[config.mk]
export PLATFORM = ihp-sg13g2
export DESIGN_NAME = multi_cycle_main_fsm
export DESIGN_NICKNAME = d
export VERILOG_FILES = /design/src/rtl/multi_cycle_main_fsm.sv
export SDC_FILE = /design/constraint.sdc
export NUM_CORES = 1
export LEC_CHECK = 0
export BUFFER_PORTS_ARGS = -buffer_cell sg13g2_buf_2
export CAP_MARGIN = 20
export CORE_AREA = 18 18 81 84
export CTS_CLUSTER_SIZE = 7
export DETAILED_ROUTE_END_ITERATION = 6
export DIE_AREA = 0 0 99 102
export GPL_TIMING_DRIVEN = 1
export PLACE_DENSITY_LB_ADDON = 0.15
export SETUP_SLACK_MARGIN = 0.5
export SLEW_MARGIN = 5
export SYNTH_ARGS = -nofsm -noshare
export SYNTH_HDL_FRONTEND = slang
export SYNTH_SLANG_ARGS = --single-unit
[constraint.sdc]
create_clock -name clk -period 0.81 [get_ports clk]
set_clock_uncertainty 0.2 [all_clocks]
set_input_delay 0.162 -clock clk [delete_from_list [all_inputs] [get_ports clk]]
set_output_delay 0.162 -clock clk [all_outputs]
set_load 0.05 [all_outputs]
[src/rtl/multi_cycle_main_fsm.sv]
// Main sequencing FSM of the multi-cycle ARM control unit (Moore outputs decoded from state).
// Define MFSM_MEM_STALL_EN to add the mem_ready handshake on FETCH/MEMREAD/MEMWRITE.
module multi_cycle_main_fsm #(
  parameter int STATE_W = 4
) (
  input  logic               clk,
  input  logic               reset,
  input  logic [1:0]         op,
  input  logic [5:0]         funct,
`ifdef MFSM_MEM_STALL_EN
  input  logic               mem_ready,
`endif
  output logic               irwrite,
  output logic               nextpc,
  output logic               regw,
  output logic               memw,
  output logic               branch,
  output logic               adrsrc,
  output logic               alusrca,
  output logic [1:0]         alusrcb,
  output logic [1:0]         resultsrc,
  output logic               aluop,
  output logic [STATE_W-1:0] state
);

  typedef enum logic [STATE_W-1:0] {
    FETCH    = STATE_W'(0),
    DECODE   = STATE_W'(1),
    MEMADR   = STATE_W'(2),
    MEMREAD  = STATE_W'(3),
    MEMWB    = STATE_W'(4),
    MEMWRITE = STATE_W'(5),
    EXECUTER = STATE_W'(6),
    EXECUTEI = STATE_W'(7),
    ALUWB    = STATE_W'(8),
    BRANCH   = STATE_W'(9),
    UNKNOWN  = STATE_W'(10)
  } state_e;

  state_e state_q, state_d;
  logic   memReady;
  logic   irwriteRaw, nextpcRaw, regwRaw, memwRaw, branchRaw;
  logic   unusedFunct;

`ifdef MFSM_MEM_STALL_EN
  assign memReady = mem_ready;
`else
  assign memReady = 1'b1;
`endif

  assign unusedFunct = ^funct[4:1];

  always_ff @(posedge clk or posedge reset) begin
    if (reset) state_q <= FETCH;
    else       state_q <= state_d;
  end

  // Unused codes 11..2^STATE_W-1 fall into the default and recover to FETCH.
  always_comb begin
    state_d = FETCH;
    case (state_q)
      FETCH:    state_d = memReady ? DECODE : FETCH;
      DECODE: begin
        case (op)
          2'b00:   state_d = funct[5] ? EXECUTEI : EXECUTER;
          2'b01:   state_d = MEMADR;
          2'b10:   state_d = BRANCH;
          default: state_d = UNKNOWN;
        endcase
      end
      MEMADR:   state_d = funct[0] ? MEMREAD : MEMWRITE;
      MEMREAD:  state_d = memReady ? MEMWB : MEMREAD;
      MEMWB:    state_d = FETCH;
      MEMWRITE: state_d = memReady ? FETCH : MEMWRITE;
      EXECUTER: state_d = ALUWB;
      EXECUTEI: state_d = ALUWB;
      ALUWB:    state_d = FETCH;
      BRANCH:   state_d = FETCH;
      default:  state_d = FETCH;
    endcase
  end

  always_comb begin
    irwriteRaw = 1'b0;
    nextpcRaw  = 1'b0;
    regwRaw    = 1'b0;
    memwRaw    = 1'b0;
    branchRaw  = 1'b0;
    adrsrc     = 1'b0;
    alusrca    = 1'b0;
    alusrcb    = 2'b00;
    resultsrc  = 2'b00;
    aluop      = 1'b0;
    case (state_q)
      FETCH: begin
        alusrca    = 1'b1;
        alusrcb    = 2'b10;
        resultsrc  = 2'b10;
        irwriteRaw = memReady;
        nextpcRaw  = memReady;
      end
      DECODE: begin
        alusrca   = 1'b1;
        alusrcb   = 2'b10;
        resultsrc = 2'b10;
      end
      MEMADR:   alusrcb = 2'b01;
      MEMREAD:  adrsrc  = 1'b1;
      MEMWB: begin
        resultsrc = 2'b01;
        regwRaw   = 1'b1;
      end
      MEMWRITE: begin
        adrsrc  = 1'b1;
        memwRaw = memReady;
      end
      EXECUTER: aluop = 1'b1;
      EXECUTEI: begin
        alusrcb = 2'b01;
        aluop   = 1'b1;
      end
      ALUWB:    regwRaw = 1'b1;
      BRANCH: begin
        alusrcb   = 2'b01;
        resultsrc = 2'b10;
        branchRaw = 1'b1;
      end
      default: ;
    endcase
  end

  // Strobes are gated by reset so nothing fires while it is held, even mid-instruction.
  assign irwrite = irwriteRaw & ~reset;
  assign nextpc  = nextpcRaw  & ~reset;
  assign regw    = regwRaw    & ~reset;
  assign memw    = memwRaw    & ~reset;
  assign branch  = branchRaw  & ~reset;
  assign state   = state_q;

endmodule

# [Word level (Yosys, flattened, before mapping)]
# Index checks and enable logic that the tools add are counted.
[totals] elab_cells=38 output_inout_bits=16 ff_bits=4 input_bits=10
[op_classes] n_eq_ne=11 n_mux=13 bitwise=5 n_reduce_logical=8
[ops] cell="$pmux 4 s5" count=1
[ops] cell="$eq 4x3->1 const B" count=4
[ops] cell="$pmux 4 s3" count=1
[ops] cell="$eq 4x2->1 const B" count=2
[ops] cell="$eq 4x4->1 const B" count=2
[ops] cell="$mux 1" count=8
[ops] cell="$pmux 2 s2" count=2
[ops] cell="$reduce_or 2->1" count=4
[ops] cell="$reduce_or 3->1" count=2
[ops] cell="$and 1x1->1" count=4
[ops] cell="$eq 4x1->1 const B" count=1
[ops] cell="$logic_not 4->1" count=1
[ops] cell="$mux 3" count=1
[ops] cell="$eq 2x1->1 const B" count=1
[ops] cell="$eq 2x2->1 const B" count=1
[ops] cell="$logic_not 2->1" count=1
[ops] cell="$not 1->1" count=1

# [Longest topological paths before layout]
# Gate-level depths: netlist of the first run.
[logic_depth] depth_word=4 mapped_depth=4 depth_no_buf=3

# [Least setup slack after synthesis of the first run]
# No wires, ideal clock.
[synth_timing] path_type="register -> output" start="reg state_q[2] (netlist: state[2])" end="out nextpc" required_ns=0.448 t_arrival_ns=1.253 stages_incl_launch_ff=5 slack_ns=-0.805 path_buffers=2 path_cell_list="dfrbpq_1 buf_8 or2_2 nor4_2 buf_1"
[synth_via] elab_chain_len=3
[synth_rtl] item="start: declaration" line_no="40" rtl="state_e state_q, state_d;"
[synth_rtl] item="start signal: assignment" line_no="55" rtl="else state_q <= state_d;"
[synth_rtl] item="$logic_not 4->1"
[synth_rtl] item="$mux 1"
[synth_rtl] item="$and 1x1->1"
[synth_rtl] item="end: declaration" line_no="14" rtl="output logic nextpc,"
# No other way between the ends.

# [Worst setup path after layout of the first run]
[layout_timing] start="reg state_q[2] (netlist: state[2])" end="out nextpc"
[layout_via] elab_chain_len=3
[layout_rtl] item="$logic_not 4->1" line_no="94" rtl="case (state_q)"
[layout_rtl] item="$mux 1" line_no="94"
[layout_rtl] item="$and 1x1->1" line_no="134" rtl="assign nextpc = nextpcRaw & ~reset;"
# No other way between the ends.

==> impl_metrics.ini, run 1 <==
[status]
status = finished, violations left
violations = setup timing

[worst_setup_path]
worst_ep_arrival_time_ns = 0.80
end_kind = primary output
cp.required_ns = 0.45
cp-start-kind = flip-flop
crit_path_max_fanout = 6
path_class = flip-flop to primary output

[timing]
hold_ws_ns = 0.0317
drv_fanout = 0
finalCriticalPeriod_ns = 1.17
worst_slew_pin_slew_ns = 0.146
finalMaxSlewViolations = 0
finalWorstSetupSlack_ns = -0.356
finalCritPeriodShare_pct = 144
finalSetupViolCount = 20
fmax_mhz = 858
rsz0062_at_grt = yes
hold_viol_final = 0
setup_tns_ns = -4.82
slew_headroom_pct = 94.2

[cts]
cts_buffers = 3
cts_tree = built
clk_pin_slew_worst_paths_ns = 0.03
cts_buffer_depth = 2
htreeDepth = 1
hold_buffers = 0
clock_sinks = 4
cts_root_buffer = buf_2
insertion_delay_ns = 0.14

[global_routing]
grt_use_total_pct = 2.65
grt_max_degree = 9
antenna_found_initial = 0
grt_pass1_vias = 461
overflow = 0
grt_pass1_wl_mm = 2.87

[final_layout]
drive_above_1_share_pct = 68.2
final_common_cell = buf_8
most-common-layout-cells = buf_8, buf_2, buf_1
largest_reg_flops = 4
synthToLayoutAreaGrowth_pct = 133
final_nets = 100
antenna_cells = 0
layout.cells.non_filler = 88

[yosys]
yosysTopAreaCell = dfrbpq_1
synth_seq_cells = 4
synthTopCellsByArea = dfrbpq_1, buf_8, nor2_1
syn_area_sq_um = 650
synth_cells = 47
yosysSeqAreaShare_pct = 30.2
yosysWarnings = 1
synth_top_area_share_pct = 30.2
ys_types = 22
syn_nets = 57
avgSynthCellArea_sq_um = 13.8

[place]
portBuffers = 21
post-place-cells = 80
dp_hpwl_mm = 1.46
globalplace.congestion = 0.475
post-place-ws_ns = -0.232

[floorplan]
die_h_um = 102
core-area_sq_um = 4010
start_util_pct = 16.2
row_count = 17
nWellTaps = 0
die_area_sq_um = 10100
ios = 26
fp.dieW_um = 99

[power_and_ir_drop]
power_density_nw_per_um2 = 1930
leakage_uw = 0.176
irDropWorstVdd_mv = 9.68
finalPower_uw = 2930

[hold_path]
hp-class = input port to flip-flop

[routing]
routed_wl_mm = 1.91
wl_metal2_mm = 1.09
via_per_inst = 5.07
antenna_left = 0
wl_metal3_um = 820
wl_per_cell_um = 21.8
drc_errors = 0
vias = 446
wl_metal4_um = 5
drtIter0Drc = 12
dr.pass1.iters = 2

[job]
cap_violations = 0
repair_timing:
action,CTS,global route
cloned,0,0
gates resized for setup,41,16
endpoints found under the setup margin,24,24
setup buffers,1,4
pin swaps,2,2
worst paths after layout:
kind | startpoint | endpoint | slack (ns) | cells past startpoint
setup / recovery | state[2] | nextpc | -0.36 | 3
min in group asynchronous | reset | state[2] | 0.07 | 3
hold reg to reg | state[0] | state[0] | 0.20 | 2
max in group asynchronous | reset | state[1] | 0.31 | 3
hold / removal | funct[0] | state[1] | 0.03 | 3
setup reg to reg | state[1] | state[1] | -0.12 | 6
power by group:
group          internal [uW]  switching [uW]  total (uW)
Sequential               400            70.4         471
Clock                   72.2            51.0         123
Combinational           1250            1080        2330
through the flow:
| stage | area [sq um] | util, % |
|---|---|---|
| final | 1510 | 37.7 |
| after global routing | 1510 | 37.7 |
| after CTS | 1340 | 33.3 |
| after detailed placement | 965 | 24.1 |
| after global placement | 965 | 24.1 |
| after floorplan | 738 | - |
layout make-up:
cell class / instances / area [sq um]
Timing Repair Buffer: 44 / 827
Sequential cell: 4 / 203
Multi-Input combinational cell: 35 / 410
Clock buffer: 3 / 27.2
Inverter: 2 / 45.4
Fill cell: 265 / 2500
critical path, cell delays in order (launching register included):
cell and delay (ns):
dfrbpq_2 0.20, or2_2 0.14, nor4_2 0.14, buf_2 0.18
per-layer routing:
layer | part of all wire, % | GRT usage [%]
Metal2 | 57 | 7.05
Metal3 | 43 | 3.86
Metal4 | 0.26 | 0
Metal5 | 0 | 0
cell families (layout without fill, tap and decap cells):
| logic type | after synthesis | count (layout) | synth area share [%] |
|---|---|---|---|
| XOR/XNOR | 2 | 2 | 4.47 |
| buffers and inverters | 8 | 49 | 17.0 |
| AND/OR/NAND/NOR | 25 | 25 | 36.6 |
| flip-flops | 4 | 4 | 30.2 |
| AO/OA/AOI/OAI | 8 | 8 | 11.7 |
synth_stat cells:
cell,count
or2_2,1
nand2b_1,3
nor2_2,1
buf_8,3
buf_4,1
nor2b_1,2
nor3_1,2
inv_1,2
nor2b_2,1
nand3_1,1
o21ai_1,3
nor4_1,2
a21oi_1,3
and3_1,1
buf_1,2
xnor2_1,2
nor2_1,6
nor4_2,1
a22oi_1,2
dfrbpq_1,4
nand2_1,3
and2_1,1
Note: power is estimated with default switching activity, not from simulation.
==> run 2, diff against run 1 <==
BUFFER_PORTS_ARGS = unset   (was -buffer_cell sg13g2_buf_2)
DONT_BUFFER_PORTS = 1   (was unset)
==> run 2 against run 1 <==
  * Combinational power shrank 16%
  * Power shrank 12%
  * Critical path type unchanged
  * Clock power is essentially flat
  * Sequential power grew 4.7%
  * Critical path depth grew 1
  * The flow finishes with violations (hold timing, setup timing)
==> impl_metrics.ini, run 2 (synthesized netlist as in run 1, its figures left out) <==
[status]
status = finished, violations left
violations = hold timing, setup timing

[floorplan]
fp.dieW_um = 99
nWellTaps = 0
die_area_sq_um = 10100
ios = 26
die_h_um = 102
row_count = 17
core-area_sq_um = 4010
start_util_pct = 16.2

[cts]
cts_buffers = 3
cts_tree = built
insertion_delay_ns = 0.14
htreeDepth = 1
cts_root_buffer = buf_2
clk_pin_slew_worst_paths_ns = 0.03
cts_buffer_depth = 2
clock_sinks = 4

[routing]
vias = 400
drtIter0Drc = 42
via_per_inst = 5.13
routed_wl_mm = 1.79
wl_metal4_um = 5
wl_metal2_mm = 1.02
drc_errors = 0
wl_metal3_um = 760
antenna_left = 0
wl_per_cell_um = 22.9
dr.pass1.iters = 3

[place]
placed_area_sq_um = 994
dp_hpwl_mm = 1.42
globalplace.congestion = 0.484
post-place-cells = 71
portBuffers = 0

[final_layout]
final_area_sq_um = 1230
final_nets = 90
synthToLayoutAreaGrowth_pct = 89.7
antenna_cells = 0
most-common-layout-cells = buf_8, buf_1, buf_2
largest_reg_flops = 4
fin_util_pct = 30.7
drive_above_1_share_pct = 62.8
final_common_cell = buf_8
layout.cells.non_filler = 78

[worst_setup_path]
end_kind = primary output
worst_ep_arrival_time_ns = 0.79
worstPathCellList = nand2b_1 > buf_1 > nor3_2 > buf_8
path_class = flip-flop to primary output
crit_path_top_delay_cell = dfrbpq_2
cp_slowest_stage_delay_ns = 0.21
crit_path_max_fanout = 6
cp.required_ns = 0.45
cp-start-kind = flip-flop

[global_routing]
grt_pass1_vias = 418
overflow = 0
grt_use_total_pct = 2.74
grt_max_degree = 8
antenna_found_initial = 0
grt_pass1_wl_mm = 2.80

[timing]
finalCritPeriodShare_pct = 143
finalSetupViolCount = 20
finalCriticalPeriod_ns = 1.15
fmax_mhz = 866
hold_viol_final = 8
finalMaxSlewViolations = 0
hold_ws_ns = -0.0553
drv_fanout = 0
rsz0062_at_grt = yes
finalWorstSetupSlack_ns = -0.344
worst_slew_pin_slew_ns = 0.147
slew_headroom_pct = 94.2

[power_and_ir_drop]
irDropWorstVdd_mv = 14.8
power_density_nw_per_um2 = 2090
leakage_uw = 0.183

[hold_path]
hp-class = input port to asynchronous set/reset pin

[job]
cap_violations = 0
run 2: per-layer routing:
layer	GRT usage (%)	up-vias	part of all wire, %
Metal1	-	221	-
Metal2	7.24	177	57
Metal3	4.05	2	43
Metal4	0	0	0.28
Metal5	0	-	0
run 2: critical path: cells and delay by family, from the launching register on:
kind	cells	cell delay, ns
buffers and inverters	2	0.22
flip-flops	1	0.21
AND/OR/NAND/NOR	2	0.23
run 2: stage by stage:
step	setup slack (ns)	setup TNS [ns]	total power, uW
3_5_place_dp	-0.204	-2.47	2010
3_3_place_gp	-0.228	-2.51	2020
6_report	-0.344	-4.27	2570
4_1_cts	-0.350	-4.22	2440
2_1_floorplan	-0.736	-5.39	1570
5_1_grt	-0.404	-5.29	2710
run 2: final cells by class:
type | instances | area, sq um
fillers | 292 | 2780
repair buffers | 34 | 530
clock buffers | 3 | 27.2
flip-flops and latches | 4 | 203
multi-input cells | 35 | 419
inverters | 2 | 52.6
run 2: worst paths after layout:
check,start,endpoint,slack [ns],depth (start not counted)
setup / recovery,state[3],resultsrc[0],-0.34,4
hold reg to reg,state[0],state[0],0.23,2
max in group asynchronous,reset,state[2],0.44,1
hold / removal,reset,state[1],-0.06,1
setup reg to reg,state[3],state[2],-0.10,4
min in group clk,op[1],state[3],-0.05,2
run 2: repair_timing:
| action | in CTS | in global routing |
|---|---|---|
| setup buffers | 1 | 3 |
| endpoints found under the hold margin | 8 | 8 |
| pin swaps | 4 | 1 |
| endpoints found under the setup margin | 24 | 24 |
| gates resized for setup | 21 | 7 |
run 2: where the power goes:
part	internal [uW]	total, uW	switching (uW)
Clock	72.1	121	49.2
Combinational	946	1960	1010
Sequential	401	493	91.5
Total	1420	2570	1150
==> run 3, diff against run 2 <==
PLACE_DENSITY_LB_ADDON = 0.08   (was 0.15)
==> run 3 against run 2 <==
  * The flow still finishes with violations (hold timing, setup timing)
  * First-iteration DRC count down 79%
  * Clock power grew 3%
  * Final cell count up 9.0%
  * Highest routed layer is now Metal3
  * Global-route usage grew 0.20 points
  * Non-clock buffer count rose by 7
  * Sequential cell count did not move
  * Die area stayed put
==> impl_metrics.ini, run 3 (synthesized netlist as in run 1, its figures left out) <==
[final_layout]
drive_above_1_share_pct = 60.0
final_common_cell = buf_1
fin_util_pct = 31.9
synthToLayoutAreaGrowth_pct = 96.9
antenna_cells = 0
most-common-layout-cells = buf_1, buf_8, buf_2
final_nets = 97
n_fill_cell = 278
largest_reg_flops = 4

[routing]
wl_metal3_um = 738
antenna_left = 0
drtIter0Drc = 9
drc_errors = 0
wl_per_cell_um = 23.4
wl_metal4_um = 0
via_per_inst = 4.88
vias = 415
dr.pass1.iters = 2
wl_metal2_mm = 1.25
routed_wl_mm = 1.99

[floorplan]
die_h_um = 102
ios = 26
row_count = 17
fp.dieW_um = 99
nWellTaps = 0
core-area_sq_um = 4010
start_util_pct = 16.2
die_area_sq_um = 10100

[timing]
drv_fanout = 0
finalCriticalPeriod_ns = 1.16
fmax_mhz = 860
hold_ws_ns = -0.0572
finalSetupViolCount = 20
finalCritPeriodShare_pct = 144
slew_headroom_pct = 94.0
worst_slew_pin_slew_ns = 0.151
finalWorstSetupSlack_ns = -0.352
hold_viol_final = 8
rsz0062_at_grt = yes
finalMaxSlewViolations = 0
setup_tns_ns = -5.01

[hold_path]
hp-class = input port to asynchronous set/reset pin

[worst_setup_path]
worstPathCellList = buf_1 > nand2b_2 > nor4_2 > buf_8
cp.required_ns = 0.45
r2r_start = state[1]
worst_ep_arrival_time_ns = 0.80
cp-start-kind = flip-flop
crit_start = state[2]
end_kind = primary output
path_class = flip-flop to primary output
worst-path-buf-inv = 2
cp_slowest_stage_delay_ns = 0.21
crit_path_top_delay_cell = dfrbpq_2
crit_path_max_fanout = 6
crit_family = simple AND/OR/NAND/NOR gates

[power_and_ir_drop]
power_frac_clock_pct = 4.8
power_density_nw_per_um2 = 2050
irDropWorstVdd_mv = 8.52
combinationalPowerShare_pct = 77.2
netSwitchingFraction_pct = 44.3
internal_power_uw = 1460
p_seq_share_pct = 18.0
switching_power_uw = 1160
leakage_uw = 0.182

[global_routing]
grt_max_degree = 9
antenna_found_initial = 0
grt_use_total_pct = 2.94
use_metal2_pct = 8.46
overflow = 0
grt_pass1_vias = 444
grt_pass1_wl_mm = 3.07
use_metal3_pct = 3.79
gr-usage-metal4_pct = 0
busiest_layer = Metal2

[status]
status = finished, violations left
violations = hold timing, setup timing

[place]
portBuffers = 0
post-place-ws_ns = -0.212
globalplace.congestion = 0.514
dp_hpwl_mm = 1.50

[cts]
clk_pin_slew_worst_paths_ns = 0.04
cts_buffer_depth = 2
htreeDepth = 1
cts_root_buffer = buf_2
insertion_delay_ns = 0.14
cts_buffers = 3
cts_tree = built
clock_sinks = 4

[job]
cap_violations = 0
==> run 3: changes by cell type in the layout (fill, tap and decap cells not counted), moves of 2 or more <==
cell,change
buf_1,+4
nand2_1,+2
buf_2,+4
nand2_2,-2
==> run 3: final timing paths <==
| kind | cells past startpoint | slack, ns | end |
|---|---|---|---|
| max | 4 | -0.35 | memw |
| min | 1 | -0.06 | state[1] |
| max reg2reg | 7 | -0.24 | state[3] |
| min reg2reg | 3 | 0.24 | state[3] |
| max in group asynchronous | 1 | 0.44 | state[2] |
| min in group clk | 2 | -0.05 | state[3] |
==> run 3: worst register-to-register path, delay by kind of cell (launching register included) <==
family,cells,stage delay [ns]
flops,1,0.21
simple gates,2,0.15
buf+inv,4,0.30
compound gates,1,0.08
==> run 3: power groups by stage <==
stage | Sequential (uW) | Clock, uW | Combinational (uW)
after global placement | 478 | 0 | 1570
final | 473 | 125 | 2020
after global routing | 482 | 136 | 2140
after CTS | 475 | 122 | 1810
after detailed placement | 480 | 0 | 1570
after floorplan | 582 | 0 | 988
==> run 3: repair_timing <==
action | CTS | global route
setup buffers | 9 | 9
endpoints found under the hold margin | 8 | 8
endpoints found under the setup margin | 24 | 24
pin swaps | 6 | 8
gates resized for setup | 15 | 13
==> run 3: through the flow <==
stage               hold slack [ns]  power [uW]  cells  cell area [sq um]
finish                      -0.0572        2620     85               1280
global route                -0.0570        2760     85               1280
CTS                         -0.0504        2400     76               1150
detailed placement           0.0896        2050     64                980
global placement             0.0883        2050     64                980
floorplan                    0.0725        1570     47                738
==> run 3: area by class of cell <==
cell class                 count  area [sq um]  share of cell area (%)
timing repair buffer          41           581                    45.4
multi-input combinational     35           415                    32.5
sequential                     4           203                    15.9
inverter                       2          52.6                    4.11
clock buffer                   3          27.2                    2.13
==> run 3: metal layers <==
layer   vias to the layer above  part of all wire, %
Metal1                      233                    -
Metal4                        0                    0
Metal2                      182                   63
Metal3                        0                   37
Metal5                        -                    0
